`src/rtl/lif_pkg.sv`:
```
// Shared types and helpers for the LIF timestep scheduler.
// Holds the FSM state enum, the default membrane width and the saturating adder.
package lif_pkg;

  typedef enum logic [1:0] {
    IDLE   = 2'd0,
    UPDATE = 2'd1,
    EMIT   = 2'd2,
    DONE   = 2'd3
  } lif_fsm_e;

  localparam int LIF_WIDTH = 8;

  // Unsigned add of two w-bit operands, clamped to 2^w-1 (w up to 32).
  function automatic logic [31:0] sat_add(input logic [31:0] a,
                                          input logic [31:0] b,
                                          input int          w);
    logic [32:0] s;
    logic [32:0] m;
    s = {1'b0, a} + {1'b0, b};
    m = (33'd1 << w) - 33'd1;
    return (s > m) ? m[31:0] : s[31:0];
  endfunction

endpackage

```
`src/rtl/lif_update_unit.sv`:
```
// Combinational leak-and-add update for one neuron, shared across all virtual neurons.
// Produces the saturated next membrane value and the threshold-crossing flag.
module lif_update_unit
  import lif_pkg::*;
#(
  parameter int WIDTH = LIF_WIDTH
) (
  input  logic [WIDTH-1:0] cur_i,
  input  logic [WIDTH-1:0] state_i,
  input  logic             spiked_i,
  input  logic [WIDTH-1:0] thr_i,
  output logic [WIDTH-1:0] nxt_o,
  output logic             spk_o
);

  logic [WIDTH-1:0] leak;

  // A neuron that spiked last step contributes no leak term this step.
  assign leak  = spiked_i ? '0 : (state_i >> 1);
  assign nxt_o = WIDTH'(sat_add(32'(cur_i), 32'(leak), WIDTH));
  assign spk_o = (thr_i != '0) && (nxt_o >= thr_i);

endmodule

```
`src/rtl/lif_step_scheduler.sv`:
```
// Time-multiplexed LIF timestep scheduler: visits neurons in order, emits spikes over valid/ready.
// Optional refractory counters are built when LIF_REFRACTORY_EN is defined.
//
// state  | meaning
// IDLE   | waiting for step_start; inputs latched on acceptance
// UPDATE | one neuron updated per cycle at idx
// EMIT   | spike event presented until spike_ready
// DONE   | step_done pulse, back to IDLE
module lif_step_scheduler
  import lif_pkg::*;
#(
  parameter  int NUM_NEURONS  = 4,
  parameter  int WIDTH        = LIF_WIDTH,
  parameter  int REFRAC_STEPS = 2,
  localparam int IW           = $clog2(NUM_NEURONS)
) (
  input  logic                         clk,
  input  logic                         reset,
  input  logic                         step_start,
  input  logic [NUM_NEURONS*WIDTH-1:0] currents_in,
  input  logic [WIDTH-1:0]             threshold,
  output logic                         busy,
  output logic                         step_done,
  output logic                         spike_valid,
  input  logic                         spike_ready,
  output logic [IW-1:0]                spike_idx,
  input  logic [IW-1:0]                rd_idx,
  output logic [WIDTH-1:0]             rd_state
);

  lif_fsm_e                     fsm_q, fsm_d;
  logic [IW-1:0]                idx_q, idx_d;
  logic [IW-1:0]                spike_idx_q, spike_idx_d;
  logic [NUM_NEURONS*WIDTH-1:0] cur_q;
  logic [WIDTH-1:0]             thr_q;
  logic [WIDTH-1:0]             state_q [NUM_NEURONS];
  logic [NUM_NEURONS-1:0]       spiked_q;

  logic [WIDTH-1:0] upd_nxt, wr_state;
  logic             upd_spk, spk, in_refrac, last, start_ok;

  assign last     = (idx_q == IW'(NUM_NEURONS - 1));
  assign start_ok = (fsm_q == IDLE) && step_start;

  lif_update_unit #(.WIDTH(WIDTH)) u_update (
    .cur_i   (cur_q[idx_q*WIDTH +: WIDTH]),
    .state_i (state_q[idx_q]),
    .spiked_i(spiked_q[idx_q]),
    .thr_i   (thr_q),
    .nxt_o   (upd_nxt),
    .spk_o   (upd_spk)
  );

`ifdef LIF_REFRACTORY_EN
  localparam int RW = $clog2(REFRAC_STEPS + 1);
  logic [RW-1:0] ref_q [NUM_NEURONS];

  assign in_refrac = (ref_q[idx_q] != '0);

  always_ff @(posedge clk) begin
    if (reset) begin
      for (int i = 0; i < NUM_NEURONS; i++) ref_q[i] <= '0;
    end else if (fsm_q == UPDATE) begin
      if (in_refrac)    ref_q[idx_q] <= ref_q[idx_q] - 1'b1;
      else if (upd_spk) ref_q[idx_q] <= RW'(REFRAC_STEPS);
    end
  end
`else
  logic unused_refrac;
  assign unused_refrac = (REFRAC_STEPS != 0);
  assign in_refrac     = 1'b0;
`endif

  // Refractory neurons are held at zero and cannot spike.
  assign wr_state = in_refrac ? '0 : upd_nxt;
  assign spk      = upd_spk && !in_refrac;

  always_comb begin
    fsm_d       = fsm_q;
    idx_d       = idx_q;
    spike_idx_d = spike_idx_q;
    unique case (fsm_q)
      IDLE: begin
        if (step_start) begin
          fsm_d = UPDATE;
          idx_d = '0;
        end
      end
      UPDATE: begin
        if (spk) begin
          spike_idx_d = idx_q;
          fsm_d       = EMIT;
        end else if (last) begin
          fsm_d = DONE;
        end else begin
          idx_d = idx_q + 1'b1;
        end
      end
      EMIT: begin
        if (spike_ready) begin
          if (last) begin
            fsm_d = DONE;
          end else begin
            idx_d = idx_q + 1'b1;
            fsm_d = UPDATE;
          end
        end
      end
      DONE:    fsm_d = IDLE;
      default: fsm_d = IDLE;
    endcase
  end

  always_ff @(posedge clk) begin
    if (reset) begin
      fsm_q       <= IDLE;
      idx_q       <= '0;
      spike_idx_q <= '0;
    end else begin
      fsm_q       <= fsm_d;
      idx_q       <= idx_d;
      spike_idx_q <= spike_idx_d;
    end
  end

  always_ff @(posedge clk) begin
    if (reset) begin
      for (int i = 0; i < NUM_NEURONS; i++) state_q[i] <= '0;
      spiked_q <= '0;
      cur_q    <= '0;
      thr_q    <= '0;
    end else begin
      if (start_ok) begin
        cur_q <= currents_in;
        thr_q <= threshold;
      end
      if (fsm_q == UPDATE) begin
        state_q[idx_q]  <= wr_state;
        spiked_q[idx_q] <= spk;
      end
    end
  end

  assign busy        = (fsm_q != IDLE);
  assign step_done   = (fsm_q == DONE);
  assign spike_valid = (fsm_q == EMIT);
  assign spike_idx   = spike_idx_q;
  assign rd_state    = state_q[rd_idx];

endmodule

```
`config.mk`:
```
export PLATFORM = ihp-sg13g2
export DESIGN_NAME = lif_step_scheduler
export DESIGN_NICKNAME = d
export VERILOG_FILES = /design/src/rtl/lif_pkg.sv /design/src/rtl/lif_update_unit.sv /design/src/rtl/lif_step_scheduler.sv
export SDC_FILE = /design/constraint.sdc
export NUM_CORES = 1
export LEC_CHECK = 0
export BUFFER_PORTS_ARGS = -buffer_cell sg13g2_buf_4
export CORE_MARGIN = 20
export CORE_UTILIZATION = 60
export CTS_BUF_LIST = sg13g2_buf_4 sg13g2_buf_8
export DETAILED_ROUTE_END_ITERATION = 12
export GPL_TIMING_DRIVEN = 0
export PLACE_DENSITY_LB_ADDON = 0.12
export REMOVE_ABC_BUFFERS = 1
export SETUP_SLACK_MARGIN = 0.1
export SLEW_MARGIN = 25
export SYNTH_ARGS = -nofsm -noshare
export SYNTH_HDL_FRONTEND = slang
export SYNTH_SLANG_ARGS = --single-unit
```
`constraint.sdc`:
```
create_clock -name clk -period 3.1 [get_ports clk]
set_clock_uncertainty 0.2 [all_clocks]
set_input_delay 0.465 -clock clk [delete_from_list [all_inputs] [get_ports clk]]
set_output_delay 0.465 -clock clk [all_outputs]
set_load 0.03 [all_outputs]
```
==> results.toml, run 1 <==
[worst_setup_path]
path_max_fanout = 8
crit_top_cell = "buf_2"
slowest_delay_ns = 0.31
r2r_cells = 16
end_kind = "flip-flop"
cpMaxStageDelayCell = "mux4_1"
r2r_setup_slack_ns = 0.21
worstPathArrival_ns = 2.90
reg2reg_to = "spiked_q[2]$_SDFFE_PP0P_"
r2r-start = "idx_q[0]$_SDFFE_PP0P_"
worstSetupStartpointType = "flip-flop"
critPathKind = "reg -> reg"
required_ns = 3.11
worstPathBufferInverterCount = 5
path_cells = "buf_2, buf_4, mux4_1, buf_2, nor2b_2, and2_1, nor2_1, a221oi_1, buf_2, nand2_1, a221oi_1, nor2_1, nor4_2, buf_1, nand2_1, a21oi_1"
critical-path-top-delay-family = "buffers and inverters"

[timing]
max_slew.worst_pin.slew_ns = 0.375
rsz0062_at_grt = "false"
relSlewSlack_pct = 85.0
period_needed_ns = 2.89
setup_violations = 0
finalHoldViolations = 0
drv_fanout = 1
maxSlewViolCount = 0
max_freq_mhz = 346
timing.final.crit_share_pct = 93.2

[floorplanning]
num_tap_cells = 0
dieArea_um2 = 26500
rows = 31
die_y_um = 163
die_x_um = 163
ios = 59
core_area_um2 = 14300
initial_core_util_pct = 63.0

[status]
status = "finished with violations"
violations = "max-fanout violations"

[routing]
drt_iter0_drc = 204
ant_nets = 0
vias_per_cell = 5.97
vias = 4405
routed_wirelength_um = 19000
routedWlPerCell_um = 25.7
firstDrtPassIters = 4
drcViolationCount = 0

[synthesis]
ys_top_cells_by_area = "dfrbpq_1 46%, mux4_1 10%, nand2_1 10%, a21oi_1 6.9%, nor2_1 3.7%"
synthCells = 557
ys_warn_count = 1
synth.distinct_cells = 39
netlist_area_um2 = 9040
yosysSeqAreaShare_pct = 45.5
avgSynthCellArea_um2 = 16.2
yosys.area.top_type = "dfrbpq_1"
synth_seq_cells = 84
synthFlopType = "dfrbpq_1"
synth_top_cell_area_share_pct = 45.5

[final_layout]
final_cell_mix = "126 x nand2_1, 84 x dfrbpq_1, 84 x tiehi, 69 x a21oi_1, 61 x buf_4"
drive_gt1_share_pct = 13.6
num_antenna_cells = 0
final_common_cell = "nand2_1"
regArea_um2 = 4120
fill_cells = 617
fin_util_pct = 76.5
fin_cells = 738
stdcell_area_um2 = 11000
multiInputGateArea_um2 = 4420
final_nets = 774
area_delta_synth_final_pct = 21.4

[global_routing]
grt_pass1_wl_um = 30500
metal3_usage_pct = 14.7
track_usage_pct = 10.1
overflow = 0
grt_pass1_vias = 4595
antenna_found_initial = 0
use_metal4_pct = 0.0694
grt_busiest_layer = "Metal2"
grt_max_degree = 17
gr-usage-metal2_pct = 27.3

[power]
power_density_nw_per_um2 = 260
p_leak_nw = 275
power_mw = 2.85
vdd_drop_max_mv = 5.05

[placed_design]
gp_routability_congestion = 0.496
portBuffers = 58
dpl.hpwl_um = 14700
place_inst = 697
dpl_cell_area_um2 = 10400

[clocking]
cts_tree = "done"
max-clock-path-buffers = 2
path_clk_slew_ns = 0.03
clk_latency_ns = 0.34
cts-hold-fix-buffers = 0
cts-htree-levels = 4
cts_made_buffers = 17
cts.sinks = 84
cts_root_buffer = "buf_4"

[hold_path]
holdPathEnd = "state_q[0][0]$_SDFFCE_PN0P_"
hold_depth = 2
worstHoldStart = "state_q[0][0]$_SDFFCE_PN0P_"
hold_path.class = "reg -> reg"

[run]
drv_cap = 0
==> cells in the mapped netlist, types with 6 or more instances <==
cell type  instances
nand2_1          126
dfrbpq_1          84
a21oi_1           69
nor2_1            46
o21ai_1           31
buf_1             29
mux4_1            24
inv_1             19
and2_1            11
nor2b_1           11
nand2b_1          10
nor3_1            10
a22oi_1            9
a221oi_1           7
buf_2              7
a21o_1             6
==> tightest hold or removal path, stage by stage, from the launching register on <==
cell	delay, ns
dfrbpq_1	0.18
nand2_1	0.04
o21ai_1	0.04
==> flip-flops by register name, summed over array words and instances, names as in the netlist, named ones only <==
register and count:
spike_idx 2, state_q 32, spiked_q 4, thr_q 8, fsm_q 2, idx_q 2, cur_q 32
==> cell families after synthesis <==
group / after synthesis / share of synthesized area (%)
compound gates: 125 / 13.6
xor+xnor: 7 / 1.12
buf+inv: 61 / 5.62
flops: 84 / 45.5
mux: 29 / 11.1
other cells: 1 / 0.0803
simple gates: 250 / 22.9
==> layer usage <==
metal   vias to the layer above  wire, um  share of wire (%)
Metal5                        -         0                  0
Metal4                        0       947                5.0
Metal3                      145      7790                 41
Metal2                     1975     10200                 54
Metal1                     2285         -                  -
==> worst max-delay path by stage <==
stage / startpoint / end / slack (ns) / cells after the start
2_1_floorplan: idx_q[1]$_SDFFE_PP0P_ / flip-flop / 0.47 / 11
3_3_place_gp: idx_q[1]$_SDFFE_PP0P_ / flip-flop / -0.18 / 11
3_5_place_dp: idx_q[1]$_SDFFE_PP0P_ / spike_idx[1]$_SDFFE_PP0P_ / -0.26 / 13
4_1_cts: idx_q[1]$_SDFFE_PP0P_ / idx_q[0]$_SDFFE_PP0P_ / 0.16 / 14
5_1_grt: idx_q[0]$_SDFFE_PP0P_ / spiked_q[3]$_SDFFE_PP0P_ / 0.07 / 16
6_report: idx_q[0]$_SDFFE_PP0P_ / spiked_q[2]$_SDFFE_PP0P_ / 0.21 / 16
==> area by class of cell <==
type / count / share of cell area [%]
multi-input cells: 411 / 40.3
flip-flops and latches: 84 / 37.5
repair buffers: 109 / 11.4
tie cells: 84 / 5.56
clock buffers: 17 / 3.57
inverters: 21 / 1.08
clock inverters: 12 / 0.595
==> through the flow <==
step	hold slack (ns)	setup slack (ns)	TNS (ns)
after detailed placement	0.0825	-0.256	-2.57
after global routing	0.0771	0.0734	0
after floorplan	0.0622	0.468	0
final	0.0949	0.211	0
after CTS	0.0860	0.156	0
after global placement	0.0735	-0.177	-1.65
==> where the power goes <==
| group | internal, mW | switching (mW) | total [mW] |
|---|---|---|---|
| clock | 0.401 | 0.297 | 0.698 |
| sequential | 1.56 | 0.0380 | 1.60 |
| combinational | 0.255 | 0.295 | 0.550 |
==> timing repair <==
item / 4_1_cts / 5_1_grt
setup buffers: 8 / 4
pin swaps: 4 / 3
endpoints found under the setup margin: 12 / 12
resized for setup: 3 / 5
hold endpoints to repair: 0 / 0
No activity file was read; power rests on OpenSTA's default activity.
==> run 2, diff against run 1 <==
--- a/config.mk
+++ b/config.mk
@@ -12,6 +12,7 @@
 export DETAILED_ROUTE_END_ITERATION = 12
 export GPL_TIMING_DRIVEN = 0
 export PLACE_DENSITY_LB_ADDON = 0.12
+export RECOVER_POWER = 100
 export REMOVE_ABC_BUFFERS = 1
 export SETUP_SLACK_MARGIN = 0.1
 export SLEW_MARGIN = 25
==> run 2 against run 1 <==
The flow still finishes with violations (max-fanout violations). Critical path depth unchanged. Setup slack improved by 0.0089 ns. Sequential share of layout area increased by 0.41 points. Flip-flop and latch count unchanged. Combinational power decreased by 2%. Wire length increased by 0.20%. Sequential power about the same. Die area unchanged. Non-clock buffer count unchanged. Largest power group unchanged.
==> results.toml, run 2 (synthesis results as in run 1) <==
[status]
status = "finished with violations"
violations = "max-fanout violations"

[worst_setup_path]
worstPathBufferInverterCount = 5
path_max_fanout = 8
required_ns = 3.12
cpMaxStageDelayCell = "mux4_1"
critical-path-top-delay-family = "buffers and inverters"
crit_top_cell = "buf_2"
worstPathArrival_ns = 2.90
path_cells = "buf_2, buf_4, mux4_1, buf_2, nor2b_2, and2_1, nor2_1, a221oi_1, buf_2, nand2_1, a221oi_1, o21ai_1, nor4_1, buf_8, nor2_2, mux2_1"
critPathKind = "reg -> reg"
slowest_delay_ns = 0.31
end_kind = "flip-flop"
worstSetupStartpointType = "flip-flop"

[timing]
maxSlewViolCount = 0
relSlewSlack_pct = 82.4
drv_fanout = 1
max_slew.worst_pin.slew_ns = 0.441
rsz0062_at_grt = "false"
period_needed_ns = 2.88
finalSetupTns_ns = 0
timing.final.crit_share_pct = 92.9
max_freq_mhz = 347
setup_violations = 0
finalHoldViolations = 0

[final_layout]
fill_cells = 630
fin_cells = 738
drive_gt1_share_pct = 11.1
regArea_um2 = 4120
final_nets = 774
final_common_cell = "nand2_1"
area_delta_synth_final_pct = 20.1
multiInputGateArea_um2 = 4390
final_cell_mix = "127 x nand2_1, 84 x dfrbpq_1, 84 x tiehi, 69 x a21oi_1, 57 x buf_1"
reg_top3 = "cur_q (32), state_q (32), thr_q (8)"
num_antenna_cells = 0
stdcell_area_um2 = 10900

[placed_design]
gp_routability_congestion = 0.496
place_inst = 697
dpl.hpwl_um = 14700
portBuffers = 58
dpl_cell_area_um2 = 10400

[power]
power.switching_uw = 630
power_density_nw_per_um2 = 262
p_int_mw = 2.21
pwr-share-seq_pct = 56.3
switching_share_pct = 22.2
clkPwrFrac_pct = 24.6
vdd_drop_max_mv = 5.03
p_comb_share_pct = 19.0
power_mw = 2.84
p_leak_nw = 278

[clocking]
cts_made_buffers = 17
max-clock-path-buffers = 2
clk_latency_ns = 0.34
cts_root_buffer = "buf_4"
cts.sinks = 84
path_clk_slew_ns = 0.04
cts-htree-levels = 4
cts_tree = "done"

[global_routing]
grt_pass1_wl_um = 30500
grt_max_degree = 17
grt_pass1_vias = 4595
antenna_found_initial = 0
overflow = 0
track_usage_pct = 10.1

[floorplanning]
die_y_um = 163
initial_core_util_pct = 63.0
ios = 59
rows = 31
num_tap_cells = 0
dieArea_um2 = 26500
die_x_um = 163
core_area_um2 = 14300

[routing]
routed_wirelength_um = 19000
routedWlPerCell_um = 25.8
ant_nets = 0
vias_per_cell = 5.98
drt_iter0_drc = 258
vias = 4412
firstDrtPassIters = 4
drcViolationCount = 0

[hold_path]
hold_path.class = "reg -> reg"

[run]
drv_cap = 0
[run 2: cell types whose count changed in the layout (fill, tap and decap cells not counted)]
cell,delta
nor3_1,+1
buf_2,-2
buf_1,+15
nor4_1,+1
nor3_2,-1
nand2_1,+1
nor4_2,-1
nand2_2,-1
buf_4,-13
[run 2: worst min-delay path: stages (launching register included)]
cell and delay, ns:
dfrbpq_1 0.18, nand2_1 0.04, o21ai_1 0.04
[run 2: stage by stage]
| stage | hold slack (ns) | setup slack (ns) | util, % |
|---|---|---|---|
| 6_report | 0.0918 | 0.220 | 75.6 |
| 2_1_floorplan | 0.0622 | 0.468 | - |
| 4_1_cts | 0.0860 | 0.156 | 76.1 |
| 3_5_place_dp | 0.0825 | -0.256 | 72.3 |
| 5_1_grt | 0.0771 | 0.0773 | 75.6 |
| 3_3_place_gp | 0.0735 | -0.177 | 70.3 |
[run 2: repair_timing]
action	in CTS	in global routing
setup buffers	8	4
pin swaps	4	3
hold buffers	0	0
gates resized for setup	3	5
endpoints found under the hold margin	0	0
endpoints found under the setup margin	12	12
[run 2: layout make-up]
type / instances / area share (%)
Timing Repair Buffer: 109 / 10.7
Inverter: 21 / 1.09
Clock buffer: 17 / 3.61
Multi-Input combinational cell: 411 / 40.5
Sequential cell: 84 / 37.9
Tie cell: 84 / 5.62
Clock inverter: 12 / 0.602
[run 2: power by group through the flow]
stage / sequential (mW) / combinational, mW / clock (mW)
6_report: 1.60 / 0.541 / 0.700
3_3_place_gp: 1.63 / 0.458 / 0
2_1_floorplan: 1.62 / 0.342 / 0
4_1_cts: 1.60 / 0.535 / 0.710
5_1_grt: 1.61 / 0.587 / 0.753
3_5_place_dp: 1.62 / 0.520 / 0
[run 2: path summary, 6_finish.rpt]
kind | startpoint | to | slack (ns) | cells after the start
min reg2reg | state_q[0][0]$_SDFFCE_PN0P_ | state_q[0][0]$_SDFFCE_PN0P_ | 0.09 | 2
max reg2reg | idx_q[0]$_SDFFE_PP0P_ | flip-flop | 0.22 | 16
max | idx_q[0]$_SDFFE_PP0P_ | flip-flop | 0.22 | 16
min | state_q[0][0]$_SDFFCE_PN0P_ | state_q[0][0]$_SDFFCE_PN0P_ | 0.09 | 2
[run 2: layer usage]
metal,GRT usage [%],wire length (um),up-vias
Metal5,0,17,-
Metal4,0.0694,982,4
Metal3,14.7,7830,142
Metal2,27.3,10200,1986
Metal1,-,-,2280
==> run 3, diff against run 2 <==
--- a/config.mk
+++ b/config.mk
@@ -7,7 +7,7 @@
 export LEC_CHECK = 0
 export BUFFER_PORTS_ARGS = -buffer_cell sg13g2_buf_4
 export CORE_MARGIN = 20
-export CORE_UTILIZATION = 60
+export CORE_UTILIZATION = 65
 export CTS_BUF_LIST = sg13g2_buf_4 sg13g2_buf_8
 export DETAILED_ROUTE_END_ITERATION = 12
 export GPL_TIMING_DRIVEN = 0
==> constraint.sdc (replaced) <==
create_clock -name clk -period 3.35 [get_ports clk]
set_clock_uncertainty 0.2 [all_clocks]
set_input_delay 0.5025 -clock clk [delete_from_list [all_inputs] [get_ports clk]]
set_output_delay 0.5025 -clock clk [all_outputs]
set_load 0.03 [all_outputs]
==> run 3 against run 2 <==
The flow still finishes with violations (max-fanout violations). Worst hold slack worse by 0.0029 ns. Global-route usage grew 0.38 points. Cell count fell by 0.95%. Clock power down 7.9%. Via count grew 3.3%. Sequential power fell by 8%. Combinational power is 9.2% lower. Final area is 0.62% lower.
==> results.toml, run 3 (synthesis results as in run 1) <==
[global_routing]
grt_pass1_vias = 4446
antenna_found_initial = 0
grt_pass1_wl_um = 29200
overflow = 0
track_usage_pct = 10.5
grt_max_degree = 17

[floorplanning]
initial_core_util_pct = 67.8
core_area_um2 = 13300
ios = 59
rows = 30
die_x_um = 158
die_y_um = 158
dieArea_um2 = 24900
num_tap_cells = 0

[clocking]
cts_tree = "done"
clk_latency_ns = 0.34
cts-htree-levels = 4
cts_made_buffers = 17
path_clk_slew_ns = 0.03
max-clock-path-buffers = 2
cts_root_buffer = "buf_4"
cts.sinks = 84

[power]
power_density_nw_per_um2 = 243
p_comb_share_pct = 18.8
power.switching_uw = 577
switching_share_pct = 22.0
p_int_mw = 2.04
vdd_drop_max_mv = 2.91
p_leak_nw = 224
pwr-share-seq_pct = 56.6
clkPwrFrac_pct = 24.6

[worst_setup_path]
worstPathBufferInverterCount = 3
worstSetupStartpointType = "flip-flop"
slowest_delay_ns = 0.31
critical-path-top-delay-family = "simple AND/OR/NAND/NOR gates"
cp.depth = 14
critPathKind = "reg -> reg"
r2r_cells = 14
worstPathArrival_ns = 3.16
path_cells = "buf_1, buf_2, mux4_1, nand2_1, a221oi_1, buf_1, a21o_1, a21oi_1, nor3_2, nor4_1, and4_1, nor4_2, o21ai_1, a21oi_1"
path_max_fanout = 7
cpMaxStageDelayCell = "mux4_1"
required_ns = 3.36
end_kind = "flip-flop"

[routing]
drt_iter0_drc = 235
firstDrtPassIters = 4
vias = 4558
routed_wirelength_um = 18700
vias_per_cell = 6.24
ant_nets = 0
routedWlPerCell_um = 25.5
drcViolationCount = 0

[hold_path]
hold_depth = 2
hold_path.class = "reg -> reg"

[placed_design]
gp_routability_congestion = 0.520
dpl_cell_area_um2 = 10400
dpl.hpwl_um = 14600
portBuffers = 58
place_inst = 697

[final_layout]
stdcell_area_um2 = 10800
area_delta_synth_final_pct = 19.3
final_nets = 767
final_common_cell = "nand2_1"
reg_top3 = "cur_q (32), state_q (32), thr_q (8)"
num_antenna_cells = 0
final_cell_mix = "128 x nand2_1, 84 x dfrbpq_1, 84 x tiehi, 69 x a21oi_1, 53 x buf_1"
drive_gt1_share_pct = 10.7
fill_cells = 538
fin_cells = 731
fin_util_pct = 80.9

[timing]
whs_ns = 0.0889
max_slew.worst_pin.slew_ns = 0.445
setup_violations = 0
finalHoldViolations = 0
drv_fanout = 1
max_freq_mhz = 318
rsz0062_at_grt = "false"
timing.final.crit_share_pct = 93.9
period_needed_ns = 3.15
finalSetupTns_ns = 0
relSlewSlack_pct = 82.3
maxSlewViolCount = 0

[status]
violations = "max-fanout violations"
status = "finished with violations"

[run]
drv_cap = 0
## run 3: power by group through the flow
stage          registers [mW]  logic [mW]  clock network (mW)
3_3_place_gp             1.51       0.423                   0
4_1_cts                  1.48       0.482               0.654
6_report                 1.48       0.491               0.645
3_5_place_dp             1.50       0.479                   0
2_1_floorplan            1.50       0.317                   0
5_1_grt                  1.49       0.527               0.695
## run 3: per-stage QoR
step	worst slack (ns)	power [mW]
floorplan	0.718	1.81
global placement	0.0855	1.93
detailed placement	-0.0267	1.98
CTS	0.169	2.62
global route	0.0531	2.71
finish	0.203	2.62
## run 3: worst paths after layout
kind / startpoint / to / slack, ns
setup / recovery: idx_q[1]$_SDFFE_PP0P_ / fsm_q[1]$_SDFFE_PP0P_ / 0.20
hold / removal: state_q[0][0]$_SDFFCE_PN0P_ / state_q[0][0]$_SDFFCE_PN0P_ / 0.09
setup reg to reg: idx_q[1]$_SDFFE_PP0P_ / fsm_q[1]$_SDFFE_PP0P_ / 0.20
hold reg to reg: state_q[0][0]$_SDFFCE_PN0P_ / state_q[0][0]$_SDFFCE_PN0P_ / 0.09
## run 3: area by class of cell
class	instances	area [um2]	share of cell area, %
Inverter	21	118	1.09
Clock inverter	12	65.3	0.606
Clock buffer	17	392	3.63
Sequential cell	84	4120	38.2
Timing Repair Buffer	102	1090	10.1
Multi-Input combinational cell	411	4390	40.8
Tie cell	84	610	5.65
## run 3: worst reg2reg max path, stage by stage, from the launching register on
cell	delay, ns
dfrbpq_1	0.17
buf_1	0.19
buf_2	0.23
mux4_1	0.31
nand2_1	0.17
a221oi_1	0.17
buf_1	0.17
a21o_1	0.18
a21oi_1	0.13
nor3_2	0.25
nor4_1	0.15
and4_1	0.16
nor4_2	0.31
o21ai_1	0.14
a21oi_1	0.08
## run 3: repair_timing
item	in CTS	in global routing
hold buffers	0	0
resized for setup	0	2
pin swaps	2	1
setup buffers	3	2
endpoints found under the setup margin	12	12
## run 3: layer usage
layer   vias to the layer above  global-route usage (%)  wire length, um
Metal5                        -                       0                0
Metal2                     2094                    28.4            10000
Metal1                     2253                       -                -
Metal4                        0                   0.354             1100
Metal3                      211                    14.9             7550
